`src/rtl/adder_pkg.sv`:
```
// adder_pkg
// Shared definitions for the pipelined ripple-carry adder family.
//   DEF_WIDTH / DEF_SEG : default operand width and bits resolved per stage
//   ceil_div            : integer ceiling division, used to size the pipeline
//   seg_width           : width of the ripple segment handled by a given stage
//   stage_ctl_t         : width-independent part of a pipeline stage register
//                         (valid, carry into the next segment, operand sign bits)
package adder_pkg;

  localparam int DEF_WIDTH = 32;
  localparam int DEF_SEG   = 8;

  function automatic int ceil_div(input int n, input int d);
    return (n + d - 1) / d;
  endfunction

  // Every stage handles seg bits except the last, which takes whatever is left.
  function automatic int seg_width(input int width, input int seg, input int stage);
    int stages;
    stages = ceil_div(width, seg);
    if (stage == stages - 1) return width - (stages - 1) * seg;
    return seg;
  endfunction

  // The operand MSBs are captured at acceptance so the overflow decision at
  // the output does not need the full operands to travel down the pipe.
  typedef struct packed {
    logic valid;
    logic carry;
    logic a_msb;
    logic b_msb;
  } stage_ctl_t;

endpackage

```
`src/rtl/rca_fa.sv`:
```
// rca_fa
// Full-adder cell built from two half adders.
//   a, b, cin : input bits
//   sum       : a + b + cin, low bit
//   cout      : a + b + cin, carry bit
module rca_fa (
  input  logic a,
  input  logic b,
  input  logic cin,
  output logic sum,
  output logic cout
);

  logic p_sum;
  logic p_carry;
  logic g_carry;

  rca_ha u_ha0 (.a(a),     .b(b),   .sum(p_sum), .carry(p_carry));
  rca_ha u_ha1 (.a(p_sum), .b(cin), .sum(sum),   .carry(g_carry));

  // The two half-adder carries can never both be set, so OR is exact.
  assign cout = p_carry | g_carry;

endmodule

```
`src/rtl/rca_ha.sv`:
```
// rca_ha
// Half-adder cell.
//   a, b  : input bits
//   sum   : a xor b
//   carry : a and b
module rca_ha (
  input  logic a,
  input  logic b,
  output logic sum,
  output logic carry
);

  assign sum   = a ^ b;
  assign carry = a & b;

endmodule

```
`src/rtl/rca_seg.sv`:
```
// rca_seg
// Combinational W-bit ripple-carry segment made of full-adder cells.
//   a, b : W-bit operands
//   cin  : carry into bit 0
//   sum  : W-bit sum
//   cout : carry out of bit W-1
module rca_seg #(
  parameter int W = 8
) (
  input  logic [W-1:0] a,
  input  logic [W-1:0] b,
  input  logic         cin,
  output logic [W-1:0] sum,
  output logic         cout
);

  logic [W:0] carry;

  assign carry[0] = cin;

  for (genvar i = 0; i < W; i++) begin : g_bit
    rca_fa u_fa (
      .a    (a[i]),
      .b    (b[i]),
      .cin  (carry[i]),
      .sum  (sum[i]),
      .cout (carry[i+1])
    );
  end

  assign cout = carry[W];

endmodule

```
`src/rtl/rca_pipe.sv`:
```
// rca_pipe
// Pipelined ripple-carry adder/subtractor. The WIDTH-bit operation is split
// into SEG-bit ripple segments, one per pipeline stage; the last stage
// register is the output register.
//   clk, rst            : clock and synchronous active-high reset
//   in_valid, in_ready  : input handshake (in_ready = pipeline may advance)
//   sub                 : 0 = a + b + c_in, 1 = a - b (c_in ignored)
//   a, b, c_in          : operands and carry in
//   out_valid, out_ready: output handshake
//   res, c_out, ovf     : result mod 2^WIDTH, carry out (sub: 1 = no borrow),
//                         two's-complement overflow
module rca_pipe
  import adder_pkg::*;
#(
  parameter int WIDTH = DEF_WIDTH,
  parameter int SEG   = DEF_SEG
) (
  input  logic             clk,
  input  logic             rst,
  input  logic             in_valid,
  output logic             in_ready,
  input  logic             sub,
  input  logic [WIDTH-1:0] a,
  input  logic [WIDTH-1:0] b,
  input  logic             c_in,
  output logic             out_valid,
  input  logic             out_ready,
  output logic [WIDTH-1:0] res,
  output logic             c_out,
  output logic             ovf
);

  localparam int STAGES = ceil_div(WIDTH, SEG);
  localparam int LAST   = STAGES - 1;

  // Stage registers. a_q/b_q hold the operand bits not yet added, shifted
  // down so the next stage always reads its segment from bit 0.
  stage_ctl_t       ctl_q [STAGES];
  logic [WIDTH-1:0] res_q [STAGES];
  logic [WIDTH-1:0] a_q   [STAGES];
  logic [WIDTH-1:0] b_q   [STAGES];

  stage_ctl_t       ctl_d [STAGES];
  logic [WIDTH-1:0] res_d [STAGES];
  logic [WIDTH-1:0] a_d   [STAGES];
  logic [WIDTH-1:0] b_d   [STAGES];

  logic             advance;
  logic [WIDTH-1:0] b_eff;
  logic             cin_eff;

  // One global stall: nothing moves while a result waits on the consumer.
  assign advance  = !ctl_q[LAST].valid || out_ready;
  assign in_ready = advance;

  // Subtraction is a + ~b + 1, so it reuses the adder with a forced carry.
  assign b_eff   = sub ? ~b : b;
  assign cin_eff = sub ? 1'b1 : c_in;

  for (genvar s = 0; s < STAGES; s++) begin : g_stage
    localparam int W  = seg_width(WIDTH, SEG, s);
    localparam int LO = s * SEG;

    stage_ctl_t       ctl_prev;
    logic [WIDTH-1:0] res_prev;
    logic [WIDTH-1:0] a_prev;
    logic [WIDTH-1:0] b_prev;
    logic [W-1:0]     seg_sum;
    logic             seg_cout;
    logic [WIDTH-1:0] res_nxt;

    // Stage 0 is fed straight from the transformed inputs; a bubble enters
    // whenever the pipe advances without an operand.
    if (s == 0) begin : g_first
      assign ctl_prev = '{valid: in_valid, carry: cin_eff,
                          a_msb: a[WIDTH-1], b_msb: b_eff[WIDTH-1]};
      assign res_prev = '0;
      assign a_prev   = a;
      assign b_prev   = b_eff;
    end else begin : g_next
      assign ctl_prev = ctl_q[s-1];
      assign res_prev = res_q[s-1];
      assign a_prev   = a_q[s-1];
      assign b_prev   = b_q[s-1];
    end

    rca_seg #(.W(W)) u_seg (
      .a    (a_prev[W-1:0]),
      .b    (b_prev[W-1:0]),
      .cin  (ctl_prev.carry),
      .sum  (seg_sum),
      .cout (seg_cout)
    );

    // Drop this stage's segment into its slot of the partial result.
    always_comb begin
      res_nxt           = res_prev;
      res_nxt[LO +: W]  = seg_sum;
    end

    assign ctl_d[s] = '{valid: ctl_prev.valid, carry: seg_cout,
                        a_msb: ctl_prev.a_msb, b_msb: ctl_prev.b_msb};
    assign res_d[s] = res_nxt;
    assign a_d[s]   = a_prev >> SEG;
    assign b_d[s]   = b_prev >> SEG;
  end

  // Reset wins over advance and wipes every stage, data included.
  always_ff @(posedge clk) begin
    if (rst) begin
      for (int s = 0; s < STAGES; s++) begin
        ctl_q[s] <= '0;
        res_q[s] <= '0;
        a_q[s]   <= '0;
        b_q[s]   <= '0;
      end
    end else if (advance) begin
      for (int s = 0; s < STAGES; s++) begin
        ctl_q[s] <= ctl_d[s];
        res_q[s] <= res_d[s];
        a_q[s]   <= a_d[s];
        b_q[s]   <= b_d[s];
      end
    end
  end

  assign out_valid = ctl_q[LAST].valid;
  assign res       = res_q[LAST];
  assign c_out     = ctl_q[LAST].carry;
  assign ovf       = (ctl_q[LAST].a_msb == ctl_q[LAST].b_msb) &&
                     (res_q[LAST][WIDTH-1] != ctl_q[LAST].a_msb);

endmodule

```
`config.mk`:
```
export PLATFORM = asap7
export DESIGN_NAME = rca_pipe
export DESIGN_NICKNAME = d
export VERILOG_FILES = /design/src/rtl/adder_pkg.sv /design/src/rtl/rca_fa.sv /design/src/rtl/rca_ha.sv /design/src/rtl/rca_seg.sv /design/src/rtl/rca_pipe.sv
export SDC_FILE = /design/constraint.sdc
export NUM_CORES = 1
export LEC_CHECK = 0
export BUFFER_PORTS_ARGS = -buffer_cell BUFx4_ASAP7_75t_R
export CAP_MARGIN = 20
export CORE_MARGIN = 3
export CORE_UTILIZATION = 50
export CORNER = WC
export DETAILED_ROUTE_END_ITERATION = 6
export PLACE_DENSITY = 0.74
export SETUP_SLACK_MARGIN = 10.0
export SYNTH_ARGS = -nofsm -noshare
export SYNTH_HDL_FRONTEND = slang
export SYNTH_HIERARCHICAL = 1
export SYNTH_MINIMUM_KEEP_SIZE = 0
export SYNTH_SLANG_ARGS = --single-unit
```
`constraint.sdc`:
```
# times in ps, capacitances in fF
create_clock -name clk -period 923 [get_ports clk]
set_clock_uncertainty 5 [all_clocks]
set_input_delay 46.15 -clock clk [delete_from_list [all_inputs] [get_ports clk]]
set_output_delay 46.15 -clock clk [all_outputs]
set_load 2 [all_outputs]
```
* After elaboration in Yosys (flattened, before gate mapping) *
Memories as Yosys holds them, arrays and structs flattened.
Index checks and enable logic that the tools add are counted.

word-level totals
  bits in registers = 0
  RAM bits = 336
  input port bits = 70
  output and inout port bits = 36
  word-level logic and storage cells = 209
  memories kept = 4

memory list
  memory  words  bits a word  read ports  clocked after memory_dff  wr ports  line            source
  res_q   4      32           4           0                         4         rca_pipe.sv:39  logic [WIDTH-1:0] res_q [STAGES];
  a_q     4      24           3           0                         4         rca_pipe.sv:40  logic [WIDTH-1:0] a_q [STAGES];
  b_q     4      24           3           0                         4         rca_pipe.sv:41  logic [WIDTH-1:0] b_q [STAGES];
  ctl_q   4      4            4           0                         4         rca_pipe.sv:38  stage_ctl_t ctl_q [STAGES];

operators by class
  eq/ne operators = 2
  mux-type cells = 23
  bitwise logic cells = 177
  reductions and logical operators = 3

operators by type and width
  cell                   number
  two-way mux 24 bit     8
  two-way mux 32 bit     5
  bitwise AND 1 bit      64
  bitwise XOR 1 bit      64
  OR 1 bit               48
  inverter 32 bit        1
  two-way mux 4 bit      4
  two-way mux 1 bit      6
  equality test 1 bit    1
  logical AND 1 bit      1
  logical NOT 1 bit      1
  logical OR 1 bit       1
  inequality test 1 bit  1

* Logic depth before layout (Yosys ltp) *
Gate-level depths: netlist (run 1).

  depth after elaboration = 20
  gate-level depth with buffers = 24
  mapped depth without buffers = 20

* Modules after synthesis *
The synthesis (run 1) kept the hierarchy.

by module, submodules not included
  module    instances  cells an instance  area each (um^2)  sequential area each (um^2)
  rca_pipe  1          946                121.670           54.238
  rca_ha    64         2                  0.262             0.000
  rca_fa    32         1                  0.175             0.000

* Worst setup path before layout (run 1) *
Ideal clock, no wire load.

  kind = input -> register
  start point = input sub
  end point = memory ctl_q[0][2] (netlist name)
  setup time = 8.2 ps
  data arrival time = 939.6 ps
  data required time = 909.8 ps
  setup slack = -29.8 ps
  stages on the path = 24
  buffers on the path = 4
  cells stage by stage = BUFx4f BUFx3 BUFx3 XOR2x2 XOR2x1 AND2x2 OR2x6 AND2x2 OR2x6 AND2x2 OR2x6 AND2x2 OR2x6 AND2x2 OR2x6 AND2x2 OR2x6 AND2x2 OR2x6 AND2x2 OR2x6 OR2x2 OA211x2 BUFx3

RTL lines
  element             line            source
  start: declaration  rca_pipe.sv:22  input logic sub,
  end: declaration    rca_pipe.sv:38

==> flow_summary.json, run 1 <==
{
  "worstPathMaxFanout": 3,
  "syn_nets": 1176,
  "io_pins": 106,
  "synth_area_leader_cell": "DFFHQNx1",
  "seqPwrFrac_pct": 46.3,
  "p_int_uw": 348.8,
  "drtPass1Iterations": 4,
  "slew-limit-headroom_pct": 14.46,
  "grt_pass1_wl_um": 3523,
  "gp_congestion": 0.5274,
  "setup_viol": 0,
  "worst_pin_slew_ps": 273.7,
  "design_area_um2": 151.7,
  "grt_max_degree": 137,
  "multiInputGateArea_um2": 65.90,
  "start_util_pct": 51.75,
  "first_iter_violations": 214,
  "cp-start-kind": "flop",
  "core_area_um2": 278.4,
  "fill_cells": 1375,
  "fin_nets": 1137,
  "yosysTopAreaCellShare_pct": 37.65,
  "area_delta_synth_final_pct": 5.323,
  "clkSinkCount": 186,
  "hold_violations": 0,
  "synth_most_common_cell": "DFFHQNx1",
  "critPathKind": "flop to flop",
  "outcome": "finished, final reports clean",
  "rsz0062_at_grt": "false",
  "finalSetupTns_ps": 0,
  "grt_pass1_vias": 6875,
  "power_density_mw_per_mm2": 3091,
  "finalCriticalPeriod_ps": 830.2,
  "min_path_type": "input port to flop",
  "async_reset_ff_share_pct": 0,
  "wirelength_um": 2257,
  "insertion_delay_ps": 128,
  "syn_area_per_cell_um2": 0.1303,
  "cts_buffers": 17,
  "dpl.hpwl_um": 1575,
  "cp_data_arrival_time_ps": 940,
  "fmaxAchievable_mhz": 1205,
  "drc_errors": 0,
  "peakVddDrop_mv": 1.504,
  "final_max_slew_viol_count": 0,
  "ys.flop_type": "DFFHQNx1",
  "synth_area_leaders": "DFFHQNx1, OA211x2, NAND2x1",
  "root_buffer": "BUFx4",
  "n_antenna_cell": 0,
  "htreeDepth": 4,
  "die_w_um": 22.97,
  "drive_gt1_share_pct": 51.85,
  "netlist_area_um2": 144.1,
  "clkPwrFrac_pct": 34.5,
  "cts_setup_buffers": 0,
  "synthCells": 1106,
  "dieArea_um2": 527.8,
  "timing.hold.ws_ps": 10.24,
  "fin_crit_sh_pct": 89.94,
  "ys_seq_area_share_pct": 37.65,
  "synth_common_cells": "DFFHQNx1, OA211x2, BUFx2, NAND2x1, INVx1",
  "seq_area_um2": 54.24,
  "cts_tree": "built",
  "yosysWarnings": 132,
  "ys_ff_latch": 186,
  "grt_usage_pct": 5.136,
  "ant_nets": 0,
  "p_leak_uw": 2.040,
  "avgViaCountPerCell": 6.373,
  "io_buffers": 105,
  "critical_path_required_ps": 1033,
  "rows": 61,
  "wl_per_cell_um": 1.878,
  "p_sw_uw": 118.1,
  "ys_types": 22,
  "crit_path_end_kind": "flop",
  "switching_share_pct": 25.19,
  "path_clk_slew_ps": 29,
  "cts_max_path_buffers": 2,
  "place_area_um2": 140.5,
  "num_vias": 7660,
  "die_y_um": 22.97,
  "p_comb_share_pct": 19.2,
  "cap_violations": 0,
  "grt-ovfl-total": 0
}
==> layer usage <==
metal | wire length, um | vias to the layer above | GRT usage, %
M4 | 213 | 70 | 2.411
M6 | 0 | 0 | 0
M3 | 968 | 268 | 8.683
M2 | 958 | 4139 | 12.03
M7 | 0 | - | 0
M5 | 116 | 2 | 2.269
M1 | - | 3181 | -
==> layout by cell type (no fill, tap or decap), types with 2 or more instances in the layout <==
cell type | netlist | layout
XOR2x1 | 64 | 64
OR2x6 | 32 | 32
AOI21x1 | 9 | 9
DFFHQNx1 | 186 | 186
XNOR2x2 | 15 | 15
BUFx4 | 0 | 106
CKINVDCx8 | 0 | 2
BUFx2 | 158 | 65
OA21x2 | 18 | 18
XOR2x2 | 17 | 17
NAND2x1 | 132 | 132
BUFx5 | 0 | 2
AO21x1 | 9 | 9
INVx6 | 0 | 6
OR2x2 | 37 | 37
OA211x2 | 168 | 168
AND2x2 | 64 | 64
INVx1 | 118 | 118
BUFx10 | 0 | 18
CKINVDCx5p33 | 0 | 2
==> through the flow <==
step | power, uW | utilization (%) | instances | worst slack [ps]
final | 468.9 | 54.51 | 1202 | 92.85
after global routing | 482.9 | 54.51 | 1202 | 74.51
after CTS | 472.0 | 54.40 | 1198 | 92.39
after detailed placement | 310.4 | 50.46 | 1107 | 47.55
after global placement | 309.5 | 50.46 | 1107 | 55.30
after floorplan | 310.3 | - | 1106 | 10.54
==> power groups by stage <==
stage	clock [uW]	combinational, uW	sequential (uW)
detailed placement	0	86.8	224
floorplan	0	87.3	223
finish	162	90.2	217
CTS	164	90.7	217
global route	170	95.1	218
global placement	0	86.1	223
==> cell families (layout without fill, tap and decap cells) <==
group / count (synthesis) / count (layout) / synth area share, %
AO/OA/AOI/OAI: 204 / 204 / 16.15
XOR/XNOR: 96 / 96 / 11.33
buffers and inverters: 352 / 326 / 16.61
AND/OR/NAND/NOR: 268 / 268 / 18.26
flip-flops: 186 / 186 / 37.65
==> worst max-delay path, cell delays in order (launching register included) <==
cell and delay, ps:
DFFHQNx1 77, INVx1 26, XOR2x1 47, AND2x2 38, OR2x6 40, AND2x2 31, OR2x6 40, AND2x2 31
OR2x6 40, AND2x2 31, OR2x6 40, AND2x2 31, OR2x6 41, AND2x2 31, OR2x6 40, AND2x2 31
OR2x6 40, AND2x2 31, OR2x6 38, OR2x2 34, OA211x2 55
==> worst paths after layout <==
path | cells past startpoint | startpoint | slack [ps] | endpoint
worst max register to register | 20 | a_q[0][24] | 93 | ctl_q[2][2]
worst max-delay path | 20 | a_q[0][24] | 93 | ctl_q[2][2]
worst min register to register | 1 | ctl_q[2][3] | 72 | ctl_q[3][3]
worst min-delay path | 4 | b[26] | 10 | b_q[0][18]
==> what timing repair did <==
| item | in CTS | in global routing |
|---|---|---|
| gates resized for setup | 0 | 0 |
| endpoints found under the hold margin | 41 | 4 |
| hold buffers | 59 | 4 |
==> final cells by class <==
type | instances | share of cell area (%)
Multi-Input combinational cell | 568 | 43.43
Sequential cell | 186 | 35.75
Timing Repair Buffer | 174 | 10.49
Inverter | 120 | 3.594
Clock buffer | 21 | 2.854
Tap cell | 122 | 2.345
Clock inverter | 11 | 1.537
==> registers in the layout, indices dropped and copies added (netlist names) <==
name and count:
a_q 45, res_q 80, b_q 45, ctl_q 16
(Power assumes the default switching activity.)
==> run 2: changes to the inputs <==
--- a/config.mk
+++ b/config.mk
@@ -10,8 +10,10 @@
 export CORE_MARGIN = 3
 export CORE_UTILIZATION = 50
 export CORNER = WC
+export CTS_BUF_LIST = BUFx4_ASAP7_75t_R BUFx8_ASAP7_75t_R BUFx16f_ASAP7_75t_R
 export DETAILED_ROUTE_END_ITERATION = 6
-export PLACE_DENSITY = 0.74
+export GPL_ROUTABILITY_DRIVEN = 0
+export PLACE_DENSITY = 0.71
 export SETUP_SLACK_MARGIN = 10.0
 export SYNTH_ARGS = -nofsm -noshare
 export SYNTH_HDL_FRONTEND = slang
==> constraint.sdc (replaced) <==
# times in ps, capacitances in fF
create_clock -name clk -period 900 [get_ports clk]
set_clock_uncertainty 5 [all_clocks]
set_input_delay 45 -clock clk [delete_from_list [all_inputs] [get_ports clk]]
set_output_delay 45 -clock clk [all_outputs]
set_load 2 [all_outputs]
==> run 2 against run 1 <==
- total power increased by 17%
- final area increased by 5.5%
- clock-buffer cell count increased by 1
- non-clock buffer count up 75
- flip-flop and latch count stayed put
- register-to-register slack lost 22 ps
- via count is 4.7% higher
- setup slack worse by 22 ps
- clock power is 39% higher
==> flow_summary.json, run 2 (synthesis gave the netlist of run 1 again) <==
{
  "outcome": "finished, final reports clean",
  "insertion_delay_ps": 160,
  "p_int_uw": 413.9,
  "worst_pin_slew_ps": 298.5,
  "drive_gt1_share_pct": 54.98,
  "fmaxAchievable_mhz": 1206,
  "min_path_type": "input port to flop",
  "clkPwrFrac_pct": 41.1,
  "reg_top3": "res_q (80), a_q (45), b_q (45)",
  "peakVddDrop_mv": 1.740,
  "rsz0062_at_grt": "false",
  "wl_m3_um": 994,
  "cts.repair.resized": 0,
  "n_antenna_cell": 0,
  "cts_tree": "built",
  "stdcell_count": 1277,
  "timing.rr.start": "a_q[0][40]",
  "grt_pass1_wl_um": 3709,
  "dr_wl_m4_um": 215,
  "fin_nets": 1212,
  "wirelength_um": 2341,
  "root_buffer": "BUFx4",
  "cp-start-kind": "flop",
  "hold_start": "b[23]",
  "grt_max_degree": 126,
  "htreeDepth": 4,
  "dieArea_um2": 527.8,
  "ctsHoldBuffers": 136,
  "p_comb_share_pct": 18.1,
  "cap_violations": 0,
  "crit_start": "a_q[0][40]",
  "finalSetupTns_ps": 0,
  "largest_reg_flops": 80,
  "path_clk_slew_ps": 24,
  "grt_pass1_vias": 7261,
  "area_delta_synth_final_pct": 11.15,
  "power_density_mw_per_mm2": 3415,
  "slowest_stage": "DFFHQNx1",
  "avgViaCountPerCell": 6.283,
  "drc_errors": 0,
  "layout_common_cells": "DFFHQNx1, OA211x2, BUFx2",
  "top_register": "res_q",
  "rows": 61,
  "setup_viol": 0,
  "wl_per_cell_um": 1.833,
  "cp_cell_sequence": "INVx1 > XOR2x1 > AND2x2 > OR2x6 > AND2x2 > OR2x6 > AND2x2 > OR2x6 > AND2x2 > OR2x6 > AND2x2 > OR2x6 > AND2x2 > OR2x6 > AND2x2 > OR2x6 > AND2x2 > OR2x6 > OR2x2 > OA211x2",
  "grt_usage_pct": 5.375,
  "ant_nets": 0,
  "p_leak_uw": 2.185,
  "switching_share_pct": 23.92,
  "fin_crit_sh_pct": 92.12,
  "clkSinkCount": 186,
  "grt-ovfl-total": 0,
  "worstPathMaxFanout": 3,
  "p_sw_uw": 130.8,
  "mostFrequentLayoutCell": "DFFHQNx1",
  "die_w_um": 22.97,
  "cts_max_path_buffers": 2,
  "dp_cells": 1108,
  "final_max_slew_viol_count": 0,
  "cts_setup_buffers": 0,
  "cts_buffers": 17,
  "post-route-util_pct": 57.52,
  "critPathMaxStageDelay_ps": 75,
  "critical_path_required_ps": 1039,
  "drtPass1Iterations": 4,
  "first_iter_violations": 253,
  "core_area_um2": 278.4,
  "cp_data_arrival_time_ps": 968,
  "critPathKind": "flop to flop",
  "wl_m2_um": 1010,
  "start_util_pct": 51.75,
  "finalCriticalPeriod_ps": 829.1,
  "fill_cells": 1390,
  "slew-limit-headroom_pct": 6.707,
  "seqPwrFrac_pct": 40.8,
  "dpl.hpwl_um": 1610,
  "die_y_um": 22.97,
  "num_vias": 8023,
  "io_pins": 106,
  "hold_violations": 0,
  "crit_path_end_kind": "flop",
  "io_buffers": 105
}
run 2: cell count changes in the layout (fill, tap and decap cells not counted), sizes merged:
cell	delta
CKINVDC	+1
BUF	+76
INV	-2
run 2: power groups by stage:
stage / Sequential, uW / Clock (uW) / Combinational [uW]
floorplan: 229 / 0 / 90.9
global placement: 229 / 0 / 89.7
detailed placement: 229 / 0 / 90.3
CTS: 223 / 227 / 99.6
global route: 224 / 234 / 104
finish: 223 / 225 / 99.1
run 2: worst max-delay path, delay by kind of cell (launching register included):
| kind | cells | cell delay, ps |
|---|---|---|
| xor gates and xnor gates | 1 | 46 |
| DFF | 1 | 75 |
| buffers and inverters | 1 | 25 |
| AOI/OAI and AO/OA | 1 | 54 |
| and+or+nand+nor | 17 | 606 |
run 2: final timing paths:
path            endpoint  slack [ps]  cells after the start
max reg2reg  ctl_q[3][2]          71                     20
max          ctl_q[3][2]          71                     20
min reg2reg  res_q[2][6]          97                      2
min           b_q[0][15]           2                      6
run 2: cell type report:
cell class                 count  area, um^2  share of cell area [%]
tap                          122       3.558                   2.222
clock buffer                  22       6.838                   4.270
sequential                   186       54.24                   33.87
inverter                     120       5.453                   3.405
clock inverter                10       2.362                   1.475
multi-input combinational    568       66.31                   41.41
timing repair buffer         249       21.37                   13.35
run 2: metal layers:
layer	up-vias	part of all wire, %	global-route usage [%]
M7	-	0	0
M6	0	0	0
M5	0	5.1	2.067
M4	85	9.2	2.563
M3	300	42	9.305
M2	4319	43	12.57
M1	3319	-	-
run 2: metrics by stage:
step	setup slack, ps	area (um^2)	hold WS (ps)	total power, uW
floorplan	11.61	145.0	59.53	319.6
global placement	62.57	140.9	77.67	318.9
detailed placement	57.96	140.9	78.78	319.5
CTS	69.98	160.1	0.3728	550.0
global route	50.52	160.1	1.131	562.0
finish	70.93	160.1	2.308	546.9
==> run 3: changes to the inputs <==
--- a/config.mk
+++ b/config.mk
@@ -5,15 +5,15 @@
 export SDC_FILE = /design/constraint.sdc
 export NUM_CORES = 1
 export LEC_CHECK = 0
+export ABC_AREA = 1
 export BUFFER_PORTS_ARGS = -buffer_cell BUFx4_ASAP7_75t_R
 export CAP_MARGIN = 20
-export CORE_MARGIN = 3
 export CORE_UTILIZATION = 50
 export CORNER = WC
 export CTS_BUF_LIST = BUFx4_ASAP7_75t_R BUFx8_ASAP7_75t_R BUFx16f_ASAP7_75t_R
 export DETAILED_ROUTE_END_ITERATION = 6
 export GPL_ROUTABILITY_DRIVEN = 0
-export PLACE_DENSITY = 0.71
+export PLACE_DENSITY = 0.7
 export SETUP_SLACK_MARGIN = 10.0
 export SYNTH_ARGS = -nofsm -noshare
 export SYNTH_HDL_FRONTEND = slang
==> run 3 against run 2 <==
- first-iteration DRC count decreased by 25%
- critical path depth up 8
- fmax grew 10%
- synthesized cell count grew 14%
- final cell count grew 31%
- die area shrank 25%
- setup slack better by 75 ps
- utilization increased by 3.6 points
- global-route usage is 2.1 points higher
- clock power shrank 7%
- total power fell by 4.0%
- critical path type unchanged
- critical endpoint is now ctl_q[2][2]
==> flow_summary.json, run 3 <==
{
  "cts_tree": "built",
  "power_density_mw_per_mm2": 2689,
  "avgViaCountPerCell": 5.608,
  "num_vias": 9411,
  "fin_crit_sh_pct": 83.73,
  "hold_violations": 0,
  "setup_viol": 0,
  "timing.hold.ws_ps": 8.249,
  "start_util_pct": 50.50,
  "cts_buffers": 17,
  "wl_m2_um": 1050,
  "drtPass1Iterations": 6,
  "ctsHoldBuffers": 203,
  "area_delta_synth_final_pct": 20.99,
  "fmaxAchievable_mhz": 1327,
  "multiInputGateArea_um2": 89.35,
  "cp_top_family": "simple AND/OR/NAND/NOR gates",
  "synth_most_common_cell": "NAND2x1",
  "yosysTopAreaCellShare_pct": 33.62,
  "worst_pin_slew_ps": 270.6,
  "io_pins": 106,
  "grt_pass1_wl_um": 4021,
  "critPathKind": "flop to flop",
  "fin_nets": 1603,
  "clkSinkCount": 186,
  "rsz0062_at_grt": "false",
  "post-route-util_pct": 61.10,
  "synthCells": 1257,
  "worstPathMaxFanout": 3,
  "syn_area_per_cell_um2": 0.1283,
  "slew-limit-headroom_pct": 15.44,
  "root_buffer": "BUFx4",
  "ys_ff_latch": 186,
  "ant_nets": 0,
  "seq_area_um2": 54.24,
  "synth_area_leaders": "DFFHQNx1, NAND2x1, NAND3x1",
  "top_register": "res_q",
  "cts.repair.resized": 0,
  "layout_common_cells": "NAND2x1, BUFx2, INVx1",
  "outcome": "finished, final reports clean",
  "htreeDepth": 4,
  "wirelength_um": 2362,
  "p_leak_uw": 2.208,
  "ys_types": 19,
  "finalCriticalPeriod_ps": 753.6,
  "grt_pass1_vias": 9177,
  "cts_setup_buffers": 0,
  "grt-ovfl-total": 0,
  "first_iter_violations": 190,
  "reg_top3": "res_q (80), a_q (45), b_q (45)",
  "critPathMaxStageDelay_ps": 75,
  "largest_reg_flops": 80,
  "wl_per_cell_um": 1.408,
  "wl_m3_um": 1123,
  "cp-start-kind": "flop",
  "fill_cells": 1605,
  "cap_violations": 0,
  "final_max_slew_viol_count": 0,
  "slowest_stage": "DFFHQNx1",
  "crit_path_end_kind": "flop",
  "dr_wl_m4_um": 122,
  "min_path_type": "input port to flop",
  "synth_area_leader_cell": "DFFHQNx1",
  "die_w_um": 19.96,
  "finalSetupTns_ps": 0,
  "critical_path_required_ps": 1024,
  "mostFrequentLayoutCell": "NAND2x1",
  "grt_max_degree": 78,
  "r2r_slack_ps": 146,
  "ys_seq_area_share_pct": 33.62,
  "syn_nets": 1327,
  "cts_max_path_buffers": 2,
  "synth_common_cells": "NAND2x1, INVx1, DFFHQNx1, NAND3x1, INVx2",
  "cp_data_arrival_time_ps": 878,
  "async_reset_ff_share_pct": 0,
  "ys.flop_type": "DFFHQNx1",
  "io_buffers": 105,
  "dpl.hpwl_um": 1490,
  "dieArea_um2": 398.5,
  "netlist_area_um2": 161.3,
  "grt_usage_pct": 7.448,
  "insertion_delay_ps": 159,
  "die_y_um": 19.96,
  "path_clk_slew_ps": 24,
  "core_area_um2": 319.5,
  "fin_ws_ps": 146.4,
  "path_buf_inv": 9,
  "n_antenna_cell": 0,
  "dpl_worst_slack_ps": 93.89,
  "rows": 66,
  "drc_errors": 0,
  "peakVddDrop_mv": 1.595,
  "yosysWarnings": 132,
  "drive_gt1_share_pct": 35.64
}
## run 3: where the power goes
part / internal (uW) / total (uW) / switching (uW)
logic: 46.4 / 102 / 54.5
clock network: 121 / 209 / 87.1
registers: 210 / 214 / 3.22
## run 3: final timing paths
check,start,end,cells after the start
worst max-delay path,a_q[0][24],ctl_q[2][2],28
worst min-delay path,b[3],res_q[0][3],6
worst max register to register,a_q[0][24],ctl_q[2][2],28
worst min register to register,res_q[0][6],res_q[1][6],3
## run 3: cell type report
cell class	count	area share (%)
sequential	186	27.79
multi-input combinational	754	45.77
tap	132	1.972
timing repair buffer	321	13.80
clock inverter	13	1.464
inverter	253	6.192
clock buffer	19	3.010
## run 3: logic make-up after synthesis
family                    count (synthesis)  synth area share [%]
and+or+nand+nor                         654                 45.02
buffers and inverters                   317                 11.00
DFF                                     186                 33.62
xor gates and xnor gates                 96                 10.12
AOI/OAI and AO/OA                         4                0.2440
## run 3: through the flow
stage                     total power, uW  cells  area [um^2]
after CTS                           527.8   1677        195.1
after detailed placement            307.3   1442        171.6
after global routing                540.3   1678        195.2
final                               524.9   1678        195.2
after global placement              306.7   1442        171.6
after floorplan                     293.4   1257        161.3
## run 3: worst min-delay path, delay by kind of cell
family / cells / cell delay [ps]
and+or+nand+nor: 2 / 36
buffers and inverters: 1 / 28
xor gates and xnor gates: 3 / 83
## run 3: metal layers
metal	track usage, %	vias to the layer above	share of wire, %
M3	14.36	246	48
M7	0	-	0
M5	1.903	0	2.8
M4	1.978	61	5.2
M1	-	4105	-
M6	0	0	0
M2	18.13	4999	44
